<file path="src/rtl/sign_narrower.sv">
// Narrows signed IN_W-bit words to signed OUT_W-bit immediates through one
// registered valid/ready stage, flagging (and optionally clamping) values that do not fit.
module sign_narrower #(
  parameter int IN_W     = 16,
  parameter int OUT_W    = 4,
  parameter bit SATURATE = 1'b1,
  parameter int CNT_W    = 8
) (
  input  logic             clk,
  input  logic             reset_n,
  input  logic             in_valid,
  output logic             in_ready,
  input  logic [IN_W-1:0]  in_data,
  output logic             out_valid,
  input  logic             out_ready,
  output logic [OUT_W-1:0] out_data,
  output logic             out_ovf,
  output logic             ovf_sticky,
  output logic [CNT_W-1:0] ovf_count,
  input  logic             clear_stat
);

  // Bits in_data[IN_W-2:OUT_W-1] must each match the sign bit for the value to fit.
  localparam int CMP_W = IN_W - OUT_W;

  localparam logic [OUT_W-1:0] SAT_MAX = {1'b0, {(OUT_W-1){1'b1}}};
  localparam logic [OUT_W-1:0] SAT_MIN = {1'b1, {(OUT_W-1){1'b0}}};
  localparam logic [CNT_W-1:0] CNT_MAX = {CNT_W{1'b1}};
  localparam logic [CNT_W-1:0] CNT_ONE = {{(CNT_W-1){1'b0}}, 1'b1};

  logic [CMP_W-1:0] bit_agree;
  logic             representable;
  logic             ovf_next;
  logic [OUT_W-1:0] data_next;
  logic             accept;
  logic             ovf_event;

  logic             out_valid_reg;
  logic [OUT_W-1:0] out_data_reg;
  logic             out_ovf_reg;
  logic [CNT_W-1:0] count_reg;
  logic [CNT_W-1:0] count_next;
  logic             sticky_reg;
  logic             sticky_next;

  genvar gi;
  generate
    for (gi = 0; gi < CMP_W; gi++) begin : g_agree
      assign bit_agree[gi] = in_data[OUT_W-1+gi] ~^ in_data[IN_W-1];
    end
  endgenerate

  assign representable = &bit_agree;

  always_comb begin
    ovf_next  = !representable;
    data_next = in_data[OUT_W-1:0];
    if (SATURATE && ovf_next) begin
      data_next = in_data[IN_W-1] ? SAT_MIN : SAT_MAX;
    end
  end

  // Ready is forced low while reset is held so nothing is accepted into a cleared stage.
  assign in_ready  = reset_n && (!out_valid_reg || out_ready);
  assign accept    = in_valid && in_ready;
  assign ovf_event = accept && ovf_next;

  always_ff @(posedge clk or negedge reset_n) begin
    if (!reset_n) begin
      out_valid_reg <= 1'b0;
      out_data_reg  <= '0;
      out_ovf_reg   <= 1'b0;
    end else if (accept) begin
      out_valid_reg <= 1'b1;
      out_data_reg  <= data_next;
      out_ovf_reg   <= ovf_next;
    end else if (out_ready) begin
      out_valid_reg <= 1'b0;
    end
  end

  // A clear that coincides with an overflow keeps that overflow as the first new event.
  always_comb begin
    count_next  = count_reg;
    sticky_next = sticky_reg;
    if (clear_stat) begin
      count_next  = ovf_event ? CNT_ONE : '0;
      sticky_next = ovf_event;
    end else if (ovf_event) begin
      sticky_next = 1'b1;
      if (count_reg != CNT_MAX) begin
        count_next = count_reg + CNT_ONE;
      end
    end
  end

  always_ff @(posedge clk or negedge reset_n) begin
    if (!reset_n) begin
      count_reg  <= '0;
      sticky_reg <= 1'b0;
    end else begin
      count_reg  <= count_next;
      sticky_reg <= sticky_next;
    end
  end

  assign out_valid  = out_valid_reg;
  assign out_data   = out_data_reg;
  assign out_ovf    = out_ovf_reg;
  assign ovf_count  = count_reg;
  assign ovf_sticky = sticky_reg;

endmodule

</file>
<file path="config.mk">
export PLATFORM = ihp-sg13g2
export DESIGN_NAME = sign_narrower
export DESIGN_NICKNAME = d
export VERILOG_FILES = /design/src/rtl/sign_narrower.sv
export SDC_FILE = /design/constraint.sdc
export NUM_CORES = 1
export LEC_CHECK = 0
export BUFFER_PORTS_ARGS = -buffer_cell sg13g2_buf_1
export CORE_AREA = 24 24 87 90
export DETAILED_ROUTE_END_ITERATION = 10
export DIE_AREA = 0 0 111 114
export PLACE_DENSITY = 0.65
export RECOVER_POWER = 100
export SLEW_MARGIN = 15
export SYNTH_ARGS = -nofsm -noshare
export SYNTH_HDL_FRONTEND = slang
export SYNTH_SLANG_ARGS = --single-unit
</file>
<file path="constraint.sdc">
create_clock -name clk -period 2.8 [get_ports clk]
set_input_delay 0.14 -clock clk [delete_from_list [all_inputs] [get_ports clk]]
set_output_delay 0.14 -clock clk [all_outputs]
set_load 0.03 [all_outputs]
</file>
==> impl_metrics.ini, run 1 <==
[status]
outcome = finished clean

[hold_path]
worstHoldPathType = primary input to register
min_to = ovf_count[2]
holdCritStartpoint = clear_stat
holdPathStages = 2

[run]
drv_cap = 0

[sta]
worst_pin_slew_ns = 0.4000
hold_slack_ns = 0.1369
rsz0062_at_grt = no
clock_skew_ns = 0.008310
relSlewSlack_pct = 84.05
period_needed_ns = 1.499
min_period_over_period_pct = 53.55
hold_viol_final = 0
max_freq_mhz = 667.0
setup_viol = 0
fanout_violations = 0
tns_ns = 0
drv_slew = 0
worst_slack_ns = 1.301

[die]
ioPinCount = 37
nWellTaps = 0
die_w_um = 111
rows = 16
die_area_mm2 = 0.01265
initial_utilization_pct = 37.98
die_y_um = 114
core_mm2 = 0.003803

[final_layout]
largest_reg_flops = 8
fin_area_mm2 = 0.001724
diodes = 0
layout-drive-gt1-share_pct = 6.349
final_cell_mix = 40 x buf_1, 15 x dfrbpq_1, 8 x nor2_1
final_common_cell = buf_1
areaGrowthSynthToFinish_pct = 19.35
fin_nets = 148
utilization_pct = 45.32
fill_cells = 241
layout.cells.non_filler = 126

[placed_design]
dp_cells = 120
gp_congestion = 0.5841
hpwl_um = 2892
dpl-instance-area_mm2 = 0.001696
place_ws_ns = 1.457
portBuffers = 36

[route]
drtIter0Drc = 63
drt-total-wl_um = 3470
wl_per_cell_um = 27.54
vias_per_cell = 6.198
vias = 781
route.detailed.drc = 0
ant_nets = 0
drt_pass1_iterations = 4

[clock_network]
hold_buffers = 0
cts_resized = 0
cts_tree = done
clock_path_buffers = 2
path_clk_slew_ns = 0.05
root_buffer = buf_2
htree_levels = 2
postCtsSetupRepairBufs = 0
clk_latency_ns = 0.18
clock_sinks = 15
cts_buffers = 5

[synth]
synth_cells = 83
syn_area_mm2 = 0.001444
ys_types = 27
yosysSeqAreaShare_pct = 50.88
yosys_warnings = 1
ys_seq_elements = 15
syn_avg_cell_area_um2 = 17.40
ys_dominant_reg_cell = dfrbpq_1
synthesis.nets = 104

[critical_path]
worstReg2RegStart = out_valid
reg2reg_to = ovf_count[6]
required_ns = 2.84
worstPathCellList = nand2b_1 > nand3_1 > buf_1 > nor3_1 > nand4_1 > a221oi_1
worstSetupStartpoint = out_valid
crit_slowest_cell = nor3_1
setup.worst_path.start_class = register
critPathKind = register to register
arrival_ns = 1.54
worstPathMaxFanout = 8
cpPeakStageDelay_ns = 0.37
ff2ff_path_depth = 6
reg2reg_slack_ns = 1.30
endpoint_kind = register

[grt]
grt_max_degree = 9
grt-ovfl-total = 0
first_global_vias = 867
grt_pass1_wl_um = 5565
antenna_found_initial = 0
grtUsageTotal_pct = 4.117

[power]
p_leak_nw = 135.2
power.density_mw_per_mm2 = 264.4
ir_drop_v = 0.0009024
power.total_mw = 0.4557
-- critical path: cells and delay by family, from the launching register on --
kind                   cells  cell delay [ns]
AO/OA/AOI/OAI              1             0.17
buffers and inverters      1             0.18
flip-flops                 1             0.18
AND/OR/NAND/NOR            4             0.81
-- power breakdown --
part           internal [mW]  switching, mW
clock network         0.0363         0.0475
logic                 0.0191         0.0390
registers              0.308        0.00581
total                  0.363         0.0923
-- per-layer routing --
layer / vias up / part of all wire [%] / wire (um) / GRT usage (%)
Metal1: 402 / - / - / -
Metal2: 363 / 47 / 1625 / 9.526
Metal3: 16 / 52 / 1809 / 7.218
Metal4: 0 / 0.98 / 34 / 0
Metal5: - / 0 / 0 / 0
-- worst max path at each step --
| stage | end | slack, ns | cells after the start |
|---|---|---|---|
| finish | ovf_count[6] | 1.30 | 6 |
| global placement | ovf_count[6] | 1.53 | 7 |
| global route | ovf_count[6] | 1.09 | 6 |
| CTS | ovf_count[6] | 1.50 | 6 |
| detailed placement | ovf_count[6] | 1.46 | 7 |
| floorplan | ovf_count[6] | 1.70 | 6 |
-- layout make-up --
class / instances / area (um^2) / share of cell area, %
flip-flops and latches: 15 / 734.8 / 42.63
multi-input cells: 63 / 636.9 / 36.95
repair buffers: 40 / 290.3 / 16.84
clock buffers: 5 / 45.36 / 2.632
inverters: 2 / 10.89 / 0.6316
clock inverters: 1 / 5.443 / 0.3158
-- cell usage after synthesis, types with 3 or more instances --
master / n / area share [%]
dfrbpq_1: 15 / 51
nor2_1: 8 / 4.0
nand4_1: 7 / 5.3
o21ai_1: 7 / 4.4
a21oi_1: 5 / 3.1
nand2_1: 5 / 2.5
nand3_1: 4 / 2.5
nor4_1: 4 / 3.0
nand2b_1: 3 / 1.9
nor3_1: 3 / 1.9
-- cell families after synthesis --
family / after synthesis / share of synthesized area (%)
AND/OR/NAND/NOR: 44 / 30.40
flip-flops: 15 / 50.88
AO/OA/AOI/OAI: 14 / 9.422
buffers and inverters: 5 / 3.392
multiplexers: 3 / 3.894
XOR/XNOR: 2 / 2.010
Power figures use the tool's default switching activity.
==> run 2: changes to the inputs <==
--- a/config.mk
+++ b/config.mk
@@ -9,7 +9,7 @@
 export CORE_AREA = 24 24 87 90
 export DETAILED_ROUTE_END_ITERATION = 10
 export DIE_AREA = 0 0 111 114
-export PLACE_DENSITY = 0.65
+export PLACE_DENSITY = 0.67
 export RECOVER_POWER = 100
 export SLEW_MARGIN = 15
 export SYNTH_ARGS = -nofsm -noshare
==> constraint.sdc (replaced) <==
create_clock -name clk -period 1.2 [get_ports clk]
set_input_delay 0.06 -clock clk [delete_from_list [all_inputs] [get_ports clk]]
set_output_delay 0.06 -clock clk [all_outputs]
set_load 0.03 [all_outputs]
==> run 2 against run 1 <==
Final cell count is 2.4% higher. Sequential power is 130% higher. Register-to-register slack got worse by 1.2 ns. Setup slack got worse by 1.2 ns. Clock power is 140% higher. Count of clock-buffer cells in the layout unchanged. Sequential cell count unchanged. Worst hold slack got worse by 0.078 ns. Core utilization grew 1.0 points. Total power up 140%. First-iteration DRC count is 62% lower. Critical path type unchanged. Largest cell class unchanged. Largest power group unchanged.
==> impl_metrics.ini, run 2 (synthesis results as in run 1) <==
[final_layout]
layout-drive-gt1-share_pct = 7.752
layout.cells.non_filler = 129
final_cell_mix = 43 x buf_1, 15 x dfrbpq_1, 8 x nor2_1
largest_reg_flops = 8
fill_cells = 244
fin_nets = 151
diodes = 0
areaGrowthSynthToFinish_pct = 21.98
final_common_cell = buf_1

[run]
drv_cap = 0

[die]
die_area_mm2 = 0.01265
core_mm2 = 0.003803
die_w_um = 111
ioPinCount = 37
initial_utilization_pct = 37.98
nWellTaps = 0
rows = 16
die_y_um = 114

[power]
clock_power_share_pct = 19.0
power.internal_mw = 0.8492
power.total_mw = 1.074
pwr-share-comb_pct = 12.9
netSwitchingPower_mw = 0.2248
seq_power_share_pct = 68.1
p_leak_nw = 131.3
sw_frac_of_total_pct = 20.93
power.density_mw_per_mm2 = 609.7
ir_drop_v = 0.003826

[placed_design]
gp_congestion = 0.5149
hpwl_um = 2925
dp_cells = 123
portBuffers = 36

[clock_network]
hold_buffers = 0
clock_path_buffers = 2
path_clk_slew_ns = 0.05
cts_buffers = 5
cts_resized = 0
htree_levels = 2
postCtsSetupRepairBufs = 0
clock_sinks = 15
root_buffer = buf_2
cts_tree = done
clk_latency_ns = 0.18

[critical_path]
arrival_ns = 1.15
endpoint_kind = register
setup.worst_path.start_class = register
crit_slowest_cell = dfrbpq_1
worstPathCellList = and4_2 > nand4_1 > nor3_1 > mux2_1
worstPathMaxFanout = 6
cpPeakStageDelay_ns = 0.24
required_ns = 1.27
critPathKind = register to register

[sta]
clock_skew_ns = 0.002650
rsz0062_at_grt = no
relSlewSlack_pct = 90.72
setup_viol = 0
tns_ns = 0
fanout_violations = 0
max_freq_mhz = 924.0
hold_viol_final = 0
period_needed_ns = 1.082
worst_pin_slew_ns = 0.2326
min_period_over_period_pct = 90.19
drv_slew = 0

[grt]
grt-ovfl-total = 0
grtUsageTotal_pct = 4.026
antenna_found_initial = 0
grt_pass1_wl_um = 5371
first_global_vias = 794
grt_max_degree = 9

[route]
ant_nets = 0
drtIter0Drc = 24
drt_pass1_iterations = 4
wl_per_cell_um = 26.59
drt-total-wl_um = 3430
vias_per_cell = 5.837
route.detailed.drc = 0
vias = 753

[hold_path]
worstHoldPathType = primary input to register

[status]
outcome = finished clean
run 2: changes by cell type in the layout (fill, tap and decap cells not counted), sizes merged:
cell  previous run  this run
buf             45        48
run 2: worst paths after layout:
check / from / end / slack, ns / depth (start not counted)
worst max-delay path: ovf_count[1] / ovf_count[5] / 0.12 / 4
worst min-delay path: clear_stat / ovf_count[2] / 0.06 / 2
worst max register to register: ovf_count[1] / ovf_count[5] / 0.12 / 4
worst min register to register: out_data[2] / out_data[2] / 0.29 / 2
max in group asynchronous: reset_n / out_data[0] / 0.58 / 3
min in group asynchronous: reset_n / ovf_count[1] / 0.12 / 1
run 2: layer usage:
layer / GRT usage, % / vias to the layer above / routed length [um]
Metal5: 0 / - / 0
Metal4: 0 / 0 / 12
Metal3: 6.110 / 4 / 1472
Metal2: 10.61 / 339 / 1945
Metal1: - / 410 / -
run 2: stage by stage:
step           hold slack [ns]  cell area (um^2)  setup WS, ns  utilization (%)
2_1_floorplan           0.1570              1444       0.09573                -
3_3_place_gp            0.2521              1718        0.1590            45.18
3_5_place_dp            0.2605              1718        0.1274            45.18
4_1_cts                0.06289              1769        0.1285            46.52
5_1_grt                0.05995              1762       0.02631            46.33
6_report               0.05909              1762        0.1177            46.33
run 2: power groups by stage:
stage / clock network [mW] / registers, mW / logic, mW
floorplan: 0 / 0.777 / 0.0437
global placement: 0 / 0.740 / 0.141
detailed placement: 0 / 0.742 / 0.142
CTS: 0.207 / 0.732 / 0.142
global route: 0.232 / 0.733 / 0.155
finish: 0.204 / 0.732 / 0.138
run 2: final cells by class:
class / instances / area (um^2) / area share (%)
clock buffers: 5 / 45.36 / 2.575
clock inverters: 1 / 5.443 / 0.3090
inverters: 2 / 10.89 / 0.6179
multi-input cells: 63 / 653.2 / 37.08
flip-flops and latches: 15 / 734.8 / 41.71
repair buffers: 43 / 312.1 / 17.71
run 2: worst max-delay path, delay by kind of cell (launching register included):
kind          cells  cell delay (ns)
flops             1             0.24
simple gates      3             0.55
mux               1             0.18
